### config.mk
export PLATFORM = asap7
export DESIGN_NAME = triggered_wave_writer
export DESIGN_NICKNAME = d
export VERILOG_FILES = /design/src/rtl/triggered_wave_writer.sv
export SDC_FILE = /design/constraint.sdc
export NUM_CORES = 1
export LEC_CHECK = 0
export BUFFER_PORTS_ARGS = -buffer_cell BUFx4_ASAP7_75t_R
export CORE_ASPECT_RATIO = 1.1
export CORE_UTILIZATION = 25
export CORNER = BC
export DETAILED_ROUTE_END_ITERATION = 10
export PLACE_DENSITY = 0.48
export SLEW_MARGIN = 5
export SYNTH_ARGS = -nofsm -noshare
export SYNTH_HDL_FRONTEND = slang
export SYNTH_SLANG_ARGS = --single-unit
### constraint.sdc
# times in ps, capacitances in fF
create_clock -name clk -period 460 [get_ports clk]
set_input_delay 0 -clock clk [delete_from_list [all_inputs] [get_ports clk]]
set_output_delay 0 -clock clk [all_outputs]
set_load 1 [all_outputs]
### src/rtl/triggered_wave_writer.sv
// Ping-pong RAM writer: captures 256 samples from a rising zero crossing into the half not shown by the display.
// Optional auto-trigger after a long run without a crossing is compiled in with `define TRIGGER_TIMEOUT_EN.
module triggered_wave_writer (
    input  logic        clk,
    input  logic        reset,
    input  logic        new_sample_ready,
    input  logic [15:0] new_sample_in,
    input  logic        wave_display_idle,
    output logic [8:0]  write_address,
    output logic        write_enable,
    output logic [7:0]  write_sample,
    output logic        read_index
);

    typedef enum logic [1:0] {
        ARMED  = 2'd0,
        ACTIVE = 2'd1,
        WAIT   = 2'd2
    } state_t;

    state_t      state_reg, state_next;
    logic [7:0]  count_reg, count_next;
    logic        prev_neg_reg;
    logic        read_index_reg, read_index_next;
    logic        write_enable_reg, write_enable_next;
    logic [8:0]  write_address_reg, write_address_next;
    logic [7:0]  write_sample_reg, write_sample_next;

    logic        rising_cross;
    logic        trigger;
    logic [7:0]  offset_sample;
    logic        unused_low_bits;

    // Only the top byte reaches the display; flipping the sign bit gives offset binary.
    assign offset_sample   = {~new_sample_in[15], new_sample_in[14:8]};
    assign rising_cross    = prev_neg_reg & ~new_sample_in[15];
    assign unused_low_bits = ^new_sample_in[7:0];

`ifdef TRIGGER_TIMEOUT_EN
    logic [11:0] timeout_reg, timeout_next;
    logic        prev_valid_reg;
    logic        timeout_hit;

    assign timeout_hit = (timeout_reg == 12'hFFF);
    assign trigger     = new_sample_ready & (rising_cross | timeout_hit);

    // A sample only counts as a missed trigger once there is a previous sample to compare against.
    always_comb begin
        timeout_next = timeout_reg;
        if ((state_reg != ARMED) || trigger) begin
            timeout_next = 12'd0;
        end else if (new_sample_ready && prev_valid_reg) begin
            timeout_next = timeout_reg + 12'd1;
        end
    end

    always_ff @(posedge clk or posedge reset) begin
        if (reset) begin
            timeout_reg    <= 12'd0;
            prev_valid_reg <= 1'b0;
        end else begin
            timeout_reg <= timeout_next;
            if (new_sample_ready) begin
                prev_valid_reg <= 1'b1;
            end
        end
    end
`else
    assign trigger = new_sample_ready & rising_cross;
`endif

    always_comb begin
        state_next         = state_reg;
        count_next         = count_reg;
        read_index_next    = read_index_reg;
        write_enable_next  = 1'b0;
        write_address_next = write_address_reg;
        write_sample_next  = write_sample_reg;

        case (state_reg)
            ARMED: begin
                if (trigger) begin
                    write_enable_next  = 1'b1;
                    write_address_next = {~read_index_reg, 8'd0};
                    write_sample_next  = offset_sample;
                    count_next         = 8'd1;
                    state_next         = ACTIVE;
                end
            end
            ACTIVE: begin
                if (new_sample_ready) begin
                    write_enable_next  = 1'b1;
                    write_address_next = {~read_index_reg, count_reg};
                    write_sample_next  = offset_sample;
                    count_next         = count_reg + 8'd1;
                    if (count_reg == 8'hFF) begin
                        state_next = WAIT;
                    end
                end
            end
            WAIT: begin
                // Swapping halves only here keeps the display off a partly written buffer.
                if (wave_display_idle) begin
                    read_index_next = ~read_index_reg;
                    state_next      = ARMED;
                end
            end
            default: begin
                state_next = ARMED;
            end
        endcase
    end

    always_ff @(posedge clk or posedge reset) begin
        if (reset) begin
            state_reg         <= ARMED;
            count_reg         <= 8'd0;
            prev_neg_reg      <= 1'b0;
            read_index_reg    <= 1'b0;
            write_enable_reg  <= 1'b0;
            write_address_reg <= 9'd0;
            write_sample_reg  <= 8'd0;
        end else begin
            state_reg         <= state_next;
            count_reg         <= count_next;
            read_index_reg    <= read_index_next;
            write_enable_reg  <= write_enable_next;
            write_address_reg <= write_address_next;
            write_sample_reg  <= write_sample_next;
            if (new_sample_ready) begin
                prev_neg_reg <= new_sample_in[15];
            end
        end
    end

    assign write_enable  = write_enable_reg;
    assign write_address = write_address_reg;
    assign write_sample  = write_sample_reg;
    assign read_index    = read_index_reg;

endmodule

### asap7_excerpts/config.mk
# From asap7/config.mk (excerpt)
# A value set with ?= is a default, which the design's own settings replace.
export DONT_USE_CELLS          = *x1p*_ASAP7* *xp*_ASAP7*
export DONT_USE_CELLS          += SDF* ICG*
export PLACE_DENSITY ?= 0.60
export MIN_ROUTING_LAYER       ?= M2
export MIN_CLK_ROUTING_LAYER   ?= M4
export MAX_ROUTING_LAYER       ?= M7
### asap7_excerpts/tech.lef
# From asap7/lef/asap7_tech_1x_201209.lef (excerpt)
LAYER M1
  TYPE ROUTING ;
  DIRECTION VERTICAL ;
  PITCH 0.036 ;
  WIDTH 0.018 ;
END M1
LAYER M2
  TYPE ROUTING ;
  DIRECTION HORIZONTAL ;
  WIDTH 0.018 ;
  PITCH 0.045 0.036 ;
END M2
LAYER M3
  TYPE ROUTING ;
  DIRECTION VERTICAL ;
  PITCH 0.036 ;
  WIDTH 0.018 ;
END M3
LAYER M4
  TYPE ROUTING ;
  DIRECTION HORIZONTAL ;
  PITCH 0.048 ;
  WIDTH 0.024 ;
END M4
LAYER M5
  TYPE ROUTING ;
  DIRECTION VERTICAL ;
  PITCH 0.048 ;
  WIDTH 0.024 ;
END M5
LAYER M6
  TYPE ROUTING ;
  DIRECTION HORIZONTAL ;
  PITCH 0.064 ;
  WIDTH 0.032 ;
END M6
LAYER M7
  TYPE ROUTING ;
  DIRECTION VERTICAL ;
  PITCH 0.064 ;
  WIDTH 0.032 ;
  TYPE ROUTING ;
  DIRECTION VERTICAL ;
END M7
# From asap7/lef/asap7sc7p5t_28_R_1x_220121a.lef (excerpt)
SITE asap7sc7p5t
  CLASS CORE ;
  SIZE 0.054 BY 0.270 ;
END asap7sc7p5t
### asap7_excerpts/setRC.tcl
# From asap7/setRC.tcl (excerpt)
# Resistance in kohm and capacitance in fF, per um of wire. Final timing uses extracted values instead.
set_layer_rc -layer M2 -resistance 4.62311E-02 -capacitance 1.84542E-01
set_layer_rc -layer M3 -resistance 3.63251E-02 -capacitance 1.53955E-01
set_layer_rc -layer M4 -resistance 2.03083E-02 -capacitance 1.89434E-01
set_layer_rc -layer M5 -resistance 1.93005E-02 -capacitance 1.71593E-01
set_layer_rc -layer M6 -resistance 1.18619E-02 -capacitance 1.76146E-01
set_layer_rc -layer M7 -resistance 1.25311E-02 -capacitance 1.47030E-01
set_wire_rc -signal -resistance 3.23151E-02 -capacitance 1.73323E-01
set_wire_rc -clock -resistance 5.13971E-02 -capacitance 1.44549E-01
### asap7_excerpts/cells.lib
/* Parts of the Liberty data used for synthesis and timing (excerpt, values as in the source). It
   holds, for a selection of cell families, the type with the most instances after synthesis of run
   1. It also covers part of the worst setup path after layout of run 1. Delay tables are given for
   some arcs of that path, cut to the rows and columns near its slews and loads. Of an arc's
   conditions, only those that set its delay on the path are kept. Units and nominal conditions, the
   same in each file, are given once. Everything else is left out. */
/* asap7/lib/NLDM/asap7sc7p5t_INVBUF_RVT_FF_nldm_220122.lib.gz */
library (asap7sc7p5t_INVBUF_RVT_FF_nldm_211120) {
  delay_model : table_lookup;
  capacitive_load_unit (1,ff);
  leakage_power_unit : "1pW";
  time_unit : "1ps";
  voltage_unit : "1V";
  input_threshold_pct_fall : 50;
  input_threshold_pct_rise : 50;
  nom_temperature : 0;
  nom_voltage : 0.77;
  output_threshold_pct_fall : 50;
  output_threshold_pct_rise : 50;
  slew_lower_threshold_pct_fall : 10;
  slew_lower_threshold_pct_rise : 10;
  slew_upper_threshold_pct_fall : 90;
  slew_upper_threshold_pct_rise : 90;
  operating_conditions (PVT_0P77V_0C) {
    process : 1;
    temperature : 0;
    voltage : 0.77;
  }
  lu_table_template (delay_template_7x7_x1) {
    variable_1 : input_net_transition;
    variable_2 : total_output_net_capacitance;
  }
  cell (INVx1_ASAP7_75t_R) {
    area : 0.04374;
    leakage_power () {
      value : 32.6162;
    }
    pin (Y) {
      direction : output;
      function : "!A";
    }
    pin (A) {
      direction : input;
      capacitance : 0.683716;
    }
  }
  cell (INVx2_ASAP7_75t_R) {
    area : 0.05832;
    pin (Y) {
      direction : output;
      function : "!A";
      timing () {
        related_pin : "A";
        timing_sense : negative_unate;
        timing_type : combinational;
        cell_fall (delay_template_7x7_x1) {
          index_1 ("40, 80");
          index_2 ("11.52, 23.04, 46.08");
          values ( \
            "26.9845, 40.8532, 67.3162", \
            "35.3561, 52.8341, 80.2448" \
          );
        }
      }
    }
    pin (A) {
      direction : input;
      capacitance : 1.32045;
    }
  }
}
/* asap7/lib/NLDM/asap7sc7p5t_OA_RVT_FF_nldm_211120.lib.gz */
library (asap7sc7p5t_OA_RVT_FF_nldm_211120) {
  lu_table_template (delay_template_7x7_x1) {
    variable_1 : input_net_transition;
    variable_2 : total_output_net_capacitance;
  }
  cell (OA21x2_ASAP7_75t_R) {
    area : 0.10206;
    pin (Y) {
      direction : output;
      function : "(A1 * B) + (A2 * B)";
      timing () {
        related_pin : "B";
        timing_sense : positive_unate;
        timing_type : combinational;
        when : "(A1 * !A2)";
        cell_rise (delay_template_7x7_x1) {
          index_1 ("10, 20");
          index_2 ("1.44, 2.88");
          values ( \
            "17.1387, 19.688", \
            "18.9316, 21.4773" \
          );
        }
      }
    }
    pin (A1) {
      direction : input;
      capacitance : 0.618357;
    }
    pin (A2) {
      direction : input;
      capacitance : 0.64849;
    }
    pin (B) {
      direction : input;
      capacitance : 0.636321;
    }
  }
  cell (OAI21x1_ASAP7_75t_R) {
    area : 0.11664;
    leakage_power () {
      value : 91.5746;
    }
    pin (Y) {
      direction : output;
      function : "(!A1 * !A2) + (!B)";
    }
    pin (A1) {
      direction : input;
      capacitance : 1.23921;
    }
    pin (A2) {
      direction : input;
      capacitance : 1.07892;
    }
    pin (B) {
      direction : input;
      capacitance : 1.37889;
    }
  }
}
/* asap7/lib/NLDM/asap7sc7p5t_SIMPLE_RVT_FF_nldm_211120.lib.gz */
library (asap7sc7p5t_SIMPLE_RVT_FF_nldm_250407) {
  lu_table_template (delay_template_7x7) {
    variable_1 : input_net_transition;
    variable_2 : total_output_net_capacitance;
  }
  cell (NAND2x1_ASAP7_75t_R) {
    area : 0.08748;
    pin (Y) {
      direction : output;
      function : "(!A) + (!B)";
      timing () {
        related_pin : "B";
        timing_sense : negative_unate;
        timing_type : combinational;
        cell_rise (delay_template_7x7) {
          index_1 ("40, 80, 160");
          index_2 ("0.72, 1.44, 2.88, 5.76, 11.52");
          values ( \
            "13.3297, 16.99, 22.7989, 31.8865, 47.2529", \
            "18.2496, 23.0692, 30.6842, 42.7136, 61.0688", \
            "25.8527, 32.0535, 42.1948, 58.0262, 82.2779" \
          );
        }
      }
    }
    pin (A) {
      direction : input;
      capacitance : 1.07898;
    }
    pin (B) {
      direction : input;
      capacitance : 1.08055;
    }
  }
  cell (OR2x2_ASAP7_75t_R) {
    area : 0.08748;
    pin (Y) {
      direction : output;
      function : "(A) + (B)";
      timing () {
        related_pin : "A";
        timing_sense : positive_unate;
        timing_type : combinational;
        cell_rise (delay_template_7x7) {
          index_1 ("20, 40, 80");
          index_2 ("5.76, 11.52, 23.04");
          values ( \
            "25.2838, 33.0865, 48.3815", \
            "29.649, 37.4877, 52.8024", \
            "35.5156, 43.3421, 58.6588" \
          );
        }
      }
    }
    pin (A) {
      direction : input;
      capacitance : 0.574119;
    }
    pin (B) {
      direction : input;
      capacitance : 0.572042;
    }
  }
  cell (OR3x1_ASAP7_75t_R) {
    area : 0.08748;
    cell_leakage_power : 72.8067;
    leakage_power () {
      value : 72.8067;
    }
    pin (Y) {
      direction : output;
      function : "(A) + (B) + (C)";
    }
    pin (A) {
      direction : input;
      capacitance : 0.653695;
    }
    pin (B) {
      direction : input;
      capacitance : 0.613187;
    }
    pin (C) {
      direction : input;
      capacitance : 0.646268;
    }
  }
}
/* asap7/lib/NLDM/asap7sc7p5t_SEQ_RVT_FF_nldm_220123.lib */
library (asap7sc7p5t_SEQ_RVT_FF_nldm_220123) {
  cell (DFFASRHQNx1_ASAP7_75t_R) {
    area : 0.37908;
    leakage_power () {
      value : 190.671;
    }
    pin (QN) {
      direction : output;
      function : "IQN";
    }
    pin (CLK) {
      direction : input;
      capacitance : 0.503152;
    }
    pin (D) {
      direction : input;
      capacitance : 0.623429;
    }
    pin (RESETN) {
      direction : input;
      capacitance : 0.802909;
    }
    pin (SETN) {
      direction : input;
      capacitance : 1.16446;
    }
    ff (IQN,IQNN) {
      clear : "!SETN";
      clocked_on : "CLK";
      next_state : "!D";
      preset : "!RESETN";
    }
  }
}
# Cells and area after synthesis of run 1, for the excerpt's cell types
# synth_cell_usage
lib_cell,n,total_area_um2
DFFASRHQNx1,30,11.372
INVx1,26,1.137
OAI21x1,14,1.633
OA21x2,12,1.225
OR3x1,10,0.875
NAND2x1,4,0.350
OR2x2,2,0.175
INVx2,1,0.058
types not in the excerpt (17),35,3.849
total,134,20.674

# Slew, load and delay along the final worst setup path of run 1
# Extracted parasitics: loads include the wires, and delays are computed at the effective capacitance, not at the whole load.
# layout_launch
kind,reg-to-reg
launch_clock_arrival_ps,36.4
# layout_arcs
lib_cell,arc,edges,wire_delay_in_ps,input_transition_ps,output_load_fF,cell_delay_ps,t_out_ps
DFFASRHQNx1,CLK -> QN,rise -> fall,0.0,20.4,5.21,58.4,94.8
NAND2x1,B -> Y,fall -> rise,1.0,40.3,10.37,43.6,139.5
OR2x2,A -> Y,rise -> rise,0.7,70.3,12.22,42.4,182.6
INVx2,A -> Y,rise -> fall,1.0,41.5,18.14,31.5,215.1
NAND2x1,B -> Y,fall -> rise,1.9,58.0,0.69,15.4,232.4
OA21x2,B -> Y,rise -> rise,0.0,16.7,0.67,17.0,249.4
# layout_capture
arrival_time_ps,249.4
required_time_ps,484.3
path_slack_ps,234.9

==> flow_metrics.env, run 1 <==
export IMPL_drive_above_1_share_pct=36.8
export IMPL_diodes=0
export IMPL_synth_area_leaders="DFFASRHQNx1 (55%), OAI21x1 (7.9%), OA21x2 (5.9%)"
export IMPL_wl_m2_microns=155
export IMPL_largest_reg_flops=9
export IMPL_critPathMostFrequentCell="NAND2x1"
export IMPL_arrival_ps=249
export IMPL_postSynth_asyncResetShare_pct=100
export IMPL_critPathBufInv=1
export IMPL_syn_avg_cell_area_sq_um=0.154
export IMPL_end_kind="flop"
export IMPL_yosys_warnings=1
export IMPL_slew_headroom_pct=40.7
export IMPL_grt_usage_pct=4.09
export IMPL_cpPeakStageDelay_ps=58
export IMPL_io_buffer_count=30
export IMPL_cts_resized=0
export IMPL_synth_most_common_cell="DFFASRHQNx1"
export IMPL_cpMaxStageDelayCell="DFFASRHQNx1"
export IMPL_synth_top_cell_by_area="DFFASRHQNx1"
export IMPL_viasPerCell=5.10
export IMPL_area_growth_pct=34.3
export IMPL_cts_buffer_depth=2
export IMPL_coreArea_sq_um=81.6
export IMPL_rsz0062_at_grt="false"
export IMPL_synth_cells=134
export IMPL_io_pins=39
export IMPL_syn_area_sq_um=20.7
export IMPL_worstMarginPinSlew_ps=190
export IMPL_ys_seq_area_share_pct=55.0
export IMPL_grt_max_degree=31
export IMPL_grt_pass1_vias=1354
export IMPL_fmax_mhz=4440
export IMPL_finalSetupTns_ps=0
export IMPL_period_needed_ps=225
export IMPL_slew_violations=0
export IMPL_hold_path_class="in2reg"
export IMPL_die_w_microns=10.7
export IMPL_status="complete, no violations"
export IMPL_detail_route_wl_per_cell_microns=1.43
export IMPL_numClockSinks=30
export IMPL_route_detailed_drc=0
export IMPL_cts_buffers=5
export IMPL_final_fill_count=428
export IMPL_grt_pass1_wl_microns=627
export IMPL_finalHoldViolations=0
export IMPL_ctsHoldBuffers=6
export IMPL_die_area_sq_um=123
export IMPL_synth_flop_cell="DFFASRHQNx1"
export IMPL_clockRootBuffer="BUFx2"
export IMPL_m3_length_microns=191
export IMPL_start_util_pct=25.3
export IMPL_row_count=35
export IMPL_cp_start_kind="flop"
export IMPL_cap_violations=0
export IMPL_finClkSkew_ps=2.78
export IMPL_ys_types=25
export IMPL_tritoncts="built"
export IMPL_ant_nets=0
export IMPL_gp_congestion=0.492
export IMPL_drt_pre_antenna_iters=2
export IMPL_crit_family="simple AND/OR/NAND/NOR gates"
export IMPL_utilization_pct=34.0
export IMPL_period_share_pct=48.9
export IMPL_fp_dieH_microns=11.5
export IMPL_clkTransAtPathRegs_ps=20
export IMPL_power_density_nw_per_um2=15000
export IMPL_required_ps=484
export IMPL_leakage_nw=13.3
export IMPL_dr_wl_m4_microns=25
export IMPL_worstPathMaxFanout=18
export IMPL_routed_wl_microns=388
export IMPL_worstSetupPathType="reg2reg"
export IMPL_peakVddDrop_mv=2.31
export IMPL_htreeDepth=2
export IMPL_ys_top_cells_by_count="DFFASRHQNx1 (30), INVx1 (26), OAI21x1 (14)"
export IMPL_vias=1382
export IMPL_finalSetupViolCount=0
export IMPL_clock_latency_ps=37
export IMPL_whs_ps=3.66
export IMPL_synth_top_cell_area_share_pct=55.0
export IMPL_crit_chain="NAND2x1 -> OR2x2 -> INVx2 -> NAND2x1 -> OA21x2"
export IMPL_grt_overflow_total=0
export IMPL_hpwl_microns=269
export IMPL_fin_nets=220
export IMPL_drtIter0Drc=25
export IMPL_postCtsSetupRepairBufs=0
export IMPL_synth_seq_cells=30
==> final cells by class <==
type	instances	area (sq um)	share of cell area, %
Clock buffer	8	0.846	3.04
Inverter	27	1.20	4.30
Multi-Input combinational cell	70	7.51	27.0
Sequential cell	30	11.4	40.9
Tap cell	70	2.04	7.35
Tie cell	30	1.31	4.72
Timing Repair Buffer	36	3.50	12.6
==> layout by cell type, fill, tap and decap left out, drive strengths merged <==
cell	instances
AO21	2
OR2	2
OA21	12
NOR3	1
OR4	5
DFFASRHQN	30
OAI21	14
AND2	1
OR3	18
TIEHI	30
AOI21	2
INV	27
NAND2	4
AND4	2
OA211	1
BUF	44
AND3	4
XNOR2	1
XOR2	1
==> routing by layer <==
layer	GRT usage, %	vias to the layer above	share of wire (%)
M7	0	-	0
M3	8.27	46	49
M5	1.78	0	4.1
M6	0	0	0
M4	1.81	20	6.4
M2	8.17	778	40
M1	-	538	-
==> cells by family after synthesis <==
logic type | share of synthesized area, %
AO/OA/AOI/OAI | 16.4
XOR/XNOR | 1.55
buffers and inverters | 8.46
flip-flops | 55.0
other | 0.212
AND/OR/NAND/NOR | 18.4
==> per-stage QoR <==
step                power, mW  worst slack (ps)  cells  instance area [sq um]
floorplan               0.295               283    163                   21.9
global placement        0.345               236    257                   26.5
detailed placement      0.345               235    257                   26.5
CTS                     0.421               233    271                   27.8
global route            0.432               223    271                   27.8
finish                  0.416               235    271                   27.8
==> report_power, final <==
group          internal, mW  leakage [nW]  switching, mW
Sequential            0.146          3.50         0.0326
Combinational        0.0934          9.16         0.0694
Clock                0.0416         0.641         0.0338
Total                 0.281          13.3          0.136
==> tightest hold or removal path, delay by kind of cell <==
family                 cells  cell delay, ps
and+or+nand+nor            1              12
AOI/OAI and AO/OA          1              13
buffers and inverters      2              29
==> worst paths after layout <==
check | start | endpoint | slack, ps | cells past startpoint
max in group asynchronous | reset | write_address[5] | 416 | 2
min | new_sample_ready | write_address[6] | 4 | 4
max | state_reg[1] | write_sample[7] | 235 | 5
min reg2reg | write_address[4] | write_address[4] | 38 | 1
max reg2reg | state_reg[1] | write_sample[7] | 235 | 5
min in group asynchronous | reset | write_enable | 11 | 2
No activity file was read; power rests on OpenSTA's default activity.
==> inputs of run 2 (changes only) <==
==> constraint.sdc (replaced) <==
# times in ps, capacitances in fF
create_clock -name clk -period 230 [get_ports clk]
set_input_delay 0 -clock clk [delete_from_list [all_inputs] [get_ports clk]]
set_output_delay 0 -clock clk [all_outputs]
set_load 1 [all_outputs]
==> run 2 against run 1 <==
  * Die area unchanged
  * Sequential share of layout area increased by 0.065 points
  * Via count decreased by 1.6%
  * Clock power increased by 47%
  * Sequential cell count unchanged
  * Clock skew decreased by 0.72 ps
  * Critical path type unchanged
==> flow_metrics.env, run 2 (same netlist as run 1, synthesis figures left out) <==
export IMPL_status="complete, no violations"
export IMPL_start_util_pct=25.3
export IMPL_finalSetupViolCount=0
export IMPL_final_fill_count=419
export IMPL_leakage_nw=13.2
export IMPL_gp_congestion=0.490
export IMPL_finalHoldViolations=0
export IMPL_grt_usage_pct=4.00
export IMPL_die_w_microns=10.7
export IMPL_area_growth_pct=34.1
export IMPL_r2r_cells=5
export IMPL_wl_m2_microns=146
export IMPL_grt_overflow_total=0
export IMPL_layout_common_cells="DFFASRHQNx1 (30), TIEHIx1 (30), BUFx4 (30)"
export IMPL_fmax_mhz=5420
export IMPL_numClockSinks=30
export IMPL_finClkSkew_ps=2.07
export IMPL_whs_ps=4.58
export IMPL_io_pins=39
export IMPL_hold_path_end="write_address[7]"
export IMPL_hold_path_class="in2reg"
export IMPL_hpwl_microns=278
export IMPL_m3_length_microns=191
export IMPL_clockRootBuffer="BUFx2"
export IMPL_reg2reg_to="write_sample[7]"
export IMPL_drt_pre_antenna_iters=2
export IMPL_io_buffer_count=30
export IMPL_worstMarginPinSlew_ps=126
export IMPL_detail_route_wl_per_cell_microns=1.42
export IMPL_cp_start_kind="flop"
export IMPL_period_needed_ps=184
export IMPL_route_detailed_drc=0
export IMPL_end_kind="flop"
export IMPL_critPathMostFrequentCell="NAND2x1"
export IMPL_worstPathMaxFanout=18
export IMPL_slew_violations=0
export IMPL_row_count=35
export IMPL_cts_resized=0
export IMPL_fin_ws_ps=45.5
export IMPL_cpPeakStageDelay_ps=59
export IMPL_rsz0062_at_grt="false"
export IMPL_crit_chain="NAND2x1 -> OR2x2 -> INVx2 -> NAND2x1 -> OA21x2"
export IMPL_fin_nets=223
export IMPL_grt_max_degree=21
export IMPL_viasPerCell=5.00
export IMPL_grt_pass1_vias=1339
export IMPL_slew_headroom_pct=60.5
export IMPL_cts_buffers=5
export IMPL_crit_family="simple AND/OR/NAND/NOR gates"
export IMPL_grt_pass1_wl_microns=615
export IMPL_clkTransAtPathRegs_ps=19
export IMPL_utilization_pct=34.0
export IMPL_r2r_setup_slack_ps=46
export IMPL_cts_buffer_depth=2
export IMPL_required_ps=253
export IMPL_largest_reg_flops=9
export IMPL_worstSetupPathType="reg2reg"
export IMPL_cpMaxStageDelayCell="DFFASRHQNx1"
export IMPL_diodes=0
export IMPL_arrival_ps=208
export IMPL_routed_wl_microns=386
export IMPL_drive_above_1_share_pct=37.1
export IMPL_drtIter0Drc=21
export IMPL_min_from="new_sample_ready"
export IMPL_cap_violations=0
export IMPL_ant_nets=0
export IMPL_dpl_worst_slack_ps=48.4
export IMPL_coreArea_sq_um=81.6
export IMPL_vias=1360
export IMPL_whs_path_depth=4
export IMPL_period_share_pct=80.2
export IMPL_die_area_sq_um=123
export IMPL_finalSetupTns_ps=0
export IMPL_dr_wl_m4_microns=30
export IMPL_power_density_nw_per_um2=28700
export IMPL_peakVddDrop_mv=3.87
export IMPL_maxUsedRoutingLayer="M5"
export IMPL_critPathBufInv=1
export IMPL_r2r_start="state_reg[1]"
export IMPL_htreeDepth=2
export IMPL_tritoncts="built"
export IMPL_clock_latency_ps=35
export IMPL_fp_dieH_microns=11.5
[run 2: per-stage QoR]
stage,instances,total power [mW],area [sq um]
2_1_floorplan,163,0.589,21.9
3_3_place_gp,260,0.692,26.8
3_5_place_dp,260,0.693,26.8
4_1_cts,272,0.804,27.7
5_1_grt,272,0.828,27.7
6_report,272,0.797,27.7
[run 2: power breakdown]
part / internal, mW / switching (mW)
Sequential: 0.291 / 0.0650
Combinational: 0.190 / 0.140
Clock: 0.0488 / 0.0623
Total: 0.529 / 0.267
[run 2: timing repair]
item	4_1_cts	5_1_grt
endpoints found under the setup margin	0	0
setup buffers	0	0
hold buffers	6	0
endpoints found under the hold margin	21	0
[run 2: layout make-up]
type | instances | area [sq um] | area share [%]
Clock buffer | 6 | 0.539 | 1.95
Inverter | 27 | 1.20 | 4.31
Multi-Input combinational cell | 70 | 7.51 | 27.1
Sequential cell | 30 | 11.4 | 41.0
Tap cell | 70 | 2.04 | 7.36
Tie cell | 30 | 1.31 | 4.73
Timing Repair Buffer | 39 | 3.76 | 13.6
[run 2: worst min-delay path: cells and delay by family]
| family | cells | cell delay [ps] |
|---|---|---|
| AOI/OAI and AO/OA | 1 | 12 |
| and+or+nand+nor | 1 | 12 |
| buffers and inverters | 2 | 29 |
[run 2: worst max-delay path by stage]
stage | slack (ps) | depth (start not counted) | startpoint | endpoint
floorplan | 53 | 5 | state_reg[1] | count_reg[3]
global placement | 48 | 5 | state_reg[1] | write_sample[7]
detailed placement | 48 | 5 | state_reg[1] | write_sample[7]
CTS | 45 | 5 | state_reg[1] | write_sample[7]
global route | 39 | 5 | state_reg[1] | write_sample[7]
finish | 46 | 5 | state_reg[1] | write_sample[7]
[run 2: per-layer routing]
metal / GRT usage [%] / vias to the layer above
M7: 0 / -
M6: 0 / 0
M5: 1.74 / 0
M4: 1.94 / 20
M3: 8.07 / 48
M2: 7.87 / 750
M1: - / 542
==> inputs of run 3 (changes only) <==
--- a/config.mk
+++ b/config.mk
@@ -10,7 +10,7 @@
 export CORE_UTILIZATION = 25
 export CORNER = BC
 export DETAILED_ROUTE_END_ITERATION = 10
-export PLACE_DENSITY = 0.48
+export PLACE_DENSITY = 0.49
 export SLEW_MARGIN = 5
 export SYNTH_ARGS = -nofsm -noshare
 export SYNTH_HDL_FRONTEND = slang
==> constraint.sdc (replaced) <==
# times in ps, capacitances in fF
create_clock -name clk -period 160 [get_ports clk]
set_input_delay 0 -clock clk [delete_from_list [all_inputs] [get_ports clk]]
set_output_delay 0 -clock clk [all_outputs]
set_load 1 [all_outputs]
==> run 3 against run 2 <==
  * Maximum frequency is 17% higher
  * Combinational power rose by 79%
  * Clock power rose by 100%
  * Hold slack got worse by 0.34 ps
  * Largest power group is now combinational logic
==> flow_metrics.env, run 3 (same netlist as run 1, synthesis figures left out) <==
export IMPL_status="complete, no violations"
export IMPL_cts_buffers=5
export IMPL_hold_path_class="in2reg"
export IMPL_worstSetupPathType="reg2reg"
export IMPL_seqCellArea_sq_um=11.4
export IMPL_clock_latency_ps=36
export IMPL_arrival_ps=180
export IMPL_htreeDepth=2
export IMPL_worstMarginPinSlew_ps=93.3
export IMPL_multi_input_area_sq_um=7.57
export IMPL_vias=1479
export IMPL_fmax_mhz=6350
export IMPL_drtIter0Drc=6
export IMPL_r2r_start="count_reg[1]"
export IMPL_ant_nets=0
export IMPL_detail_route_wl_per_cell_microns=1.37
export IMPL_cap_violations=0
export IMPL_final_fill_count=444
export IMPL_cpPeakStageDelay_ps=46
export IMPL_period_share_pct=98.4
export IMPL_finalHoldViolations=0
export IMPL_io_pins=39
export IMPL_grt_max_degree=18
export IMPL_peakVddDrop_mv=5.96
export IMPL_largest_reg_flops=9
export IMPL_wl_m2_microns=160
export IMPL_cpMaxStageDelayCell="DFFASRHQNx1"
export IMPL_min_from="new_sample_in[14]"
export IMPL_finalSetupViolCount=0
export IMPL_gp_congestion=0.492
export IMPL_m3_length_microns=204
export IMPL_row_count=35
export IMPL_power_density_nw_per_um2=42900
export IMPL_fp_dieH_microns=11.5
export IMPL_grt_pass1_vias=1484
export IMPL_finalPower_mw=1.29
export IMPL_die_area_sq_um=123
export IMPL_layout_common_cells="DFFASRHQNx1 (30), TIEHIx1 (30), BUFx4 (30)"
export IMPL_area_growth_pct=45.8
export IMPL_cts_buffer_depth=2
export IMPL_critPathLaunch="count_reg[1]"
export IMPL_grt_usage_pct=4.27
export IMPL_die_w_microns=10.7
export IMPL_clockRootBuffer="BUFx2"
export IMPL_tritoncts="built"
export IMPL_viasPerCell=5.01
export IMPL_cp_start_kind="flop"
export IMPL_slew_headroom_pct=70.8
export IMPL_period_needed_ps=158
export IMPL_route_detailed_drc=0
export IMPL_hpwl_microns=310
export IMPL_numClockSinks=30
export IMPL_clkTransAtPathRegs_ps=22
export IMPL_critPathBufInv=0
export IMPL_end_kind="flop"
export IMPL_worstPathMaxFanout=5
export IMPL_diodes=0
export IMPL_whs_ps=4.24
export IMPL_drt_pre_antenna_iters=2
export IMPL_grt_overflow_total=0
export IMPL_drive_above_1_share_pct=44.0
export IMPL_start_util_pct=25.3
export IMPL_crit_family="simple AND/OR/NAND/NOR gates"
export IMPL_io_buffer_count=30
export IMPL_finClkSkew_ps=3.08
export IMPL_dr_wl_m4_microns=24
export IMPL_grt_pass1_wl_microns=663
export IMPL_fin_nets=244
export IMPL_rsz0062_at_grt="false"
export IMPL_routed_wl_microns=404
export IMPL_coreArea_sq_um=81.6
export IMPL_slew_violations=0
export IMPL_required_ps=183
export IMPL_leakage_nw=15.8
export IMPL_crit_chain="OR2x2 -> OR4x2 -> XOR2x2 -> AND2x2"
-- run 3: worst reg2reg max path, stage by stage (launching register included) --
cell and delay (ps):
DFFASRHQNx1 46, OR2x2 25, OR4x2 34, XOR2x2 25, AND2x2 14
-- run 3: timing repair --
| item | in CTS | in global routing |
|---|---|---|
| hold buffers | 7 | 0 |
| hold endpoints to repair | 20 | 0 |
| gates resized for setup | 0 | 2 |
| setup endpoints to repair | 0 | 14 |
| setup buffers | 0 | 2 |
-- run 3: cell type report --
cell class	instances	share of cell area, %
sequential	30	37.7
multi-input combinational	70	25.1
timing repair buffer	60	19.1
tap	70	6.77
tie	30	4.35
inverter	27	4.01
clock buffer	8	2.95
-- run 3: worst paths after layout --
kind                                     to  slack, ps  cells past startpoint
max in group asynchronous      count_reg[3]         94                      5
setup / recovery               count_reg[3]          2                      4
setup reg to reg               count_reg[3]          2                      4
hold reg to reg            write_address[4]         38                      1
hold / removal              write_sample[6]          4                      3
min in group asynchronous      write_enable          9                      4
-- run 3: metal layers --
metal,vias up,global-route usage [%],share of wire [%]
M7,-,0,0
M6,0,0,0
M5,0,1.74,3.7
M4,17,1.71,5.9
M3,50,8.69,50
M2,826,8.73,40
M1,586,-,-
-- run 3: stage by stage --
stage | std cells | utilization (%) | TNS, ps | setup WS [ps] | area, sq um
2_1_floorplan | 163 | - | -19.5 | -14.5 | 22.0
3_3_place_gp | 278 | 34.9 | 0 | 4.73 | 28.5
3_5_place_dp | 278 | 34.9 | 0 | 3.60 | 28.5
4_1_cts | 293 | 36.6 | 0 | 0.0260 | 29.9
5_1_grt | 295 | 36.9 | 0 | 0.257 | 30.2
6_report | 295 | 36.9 | 0 | 2.50 | 30.2
-- run 3: report_power, final --
group	switching, mW	total, mW	internal (mW)
registers	0.0646	0.482	0.418
clock network	0.0967	0.222	0.126
logic	0.248	0.590	0.343
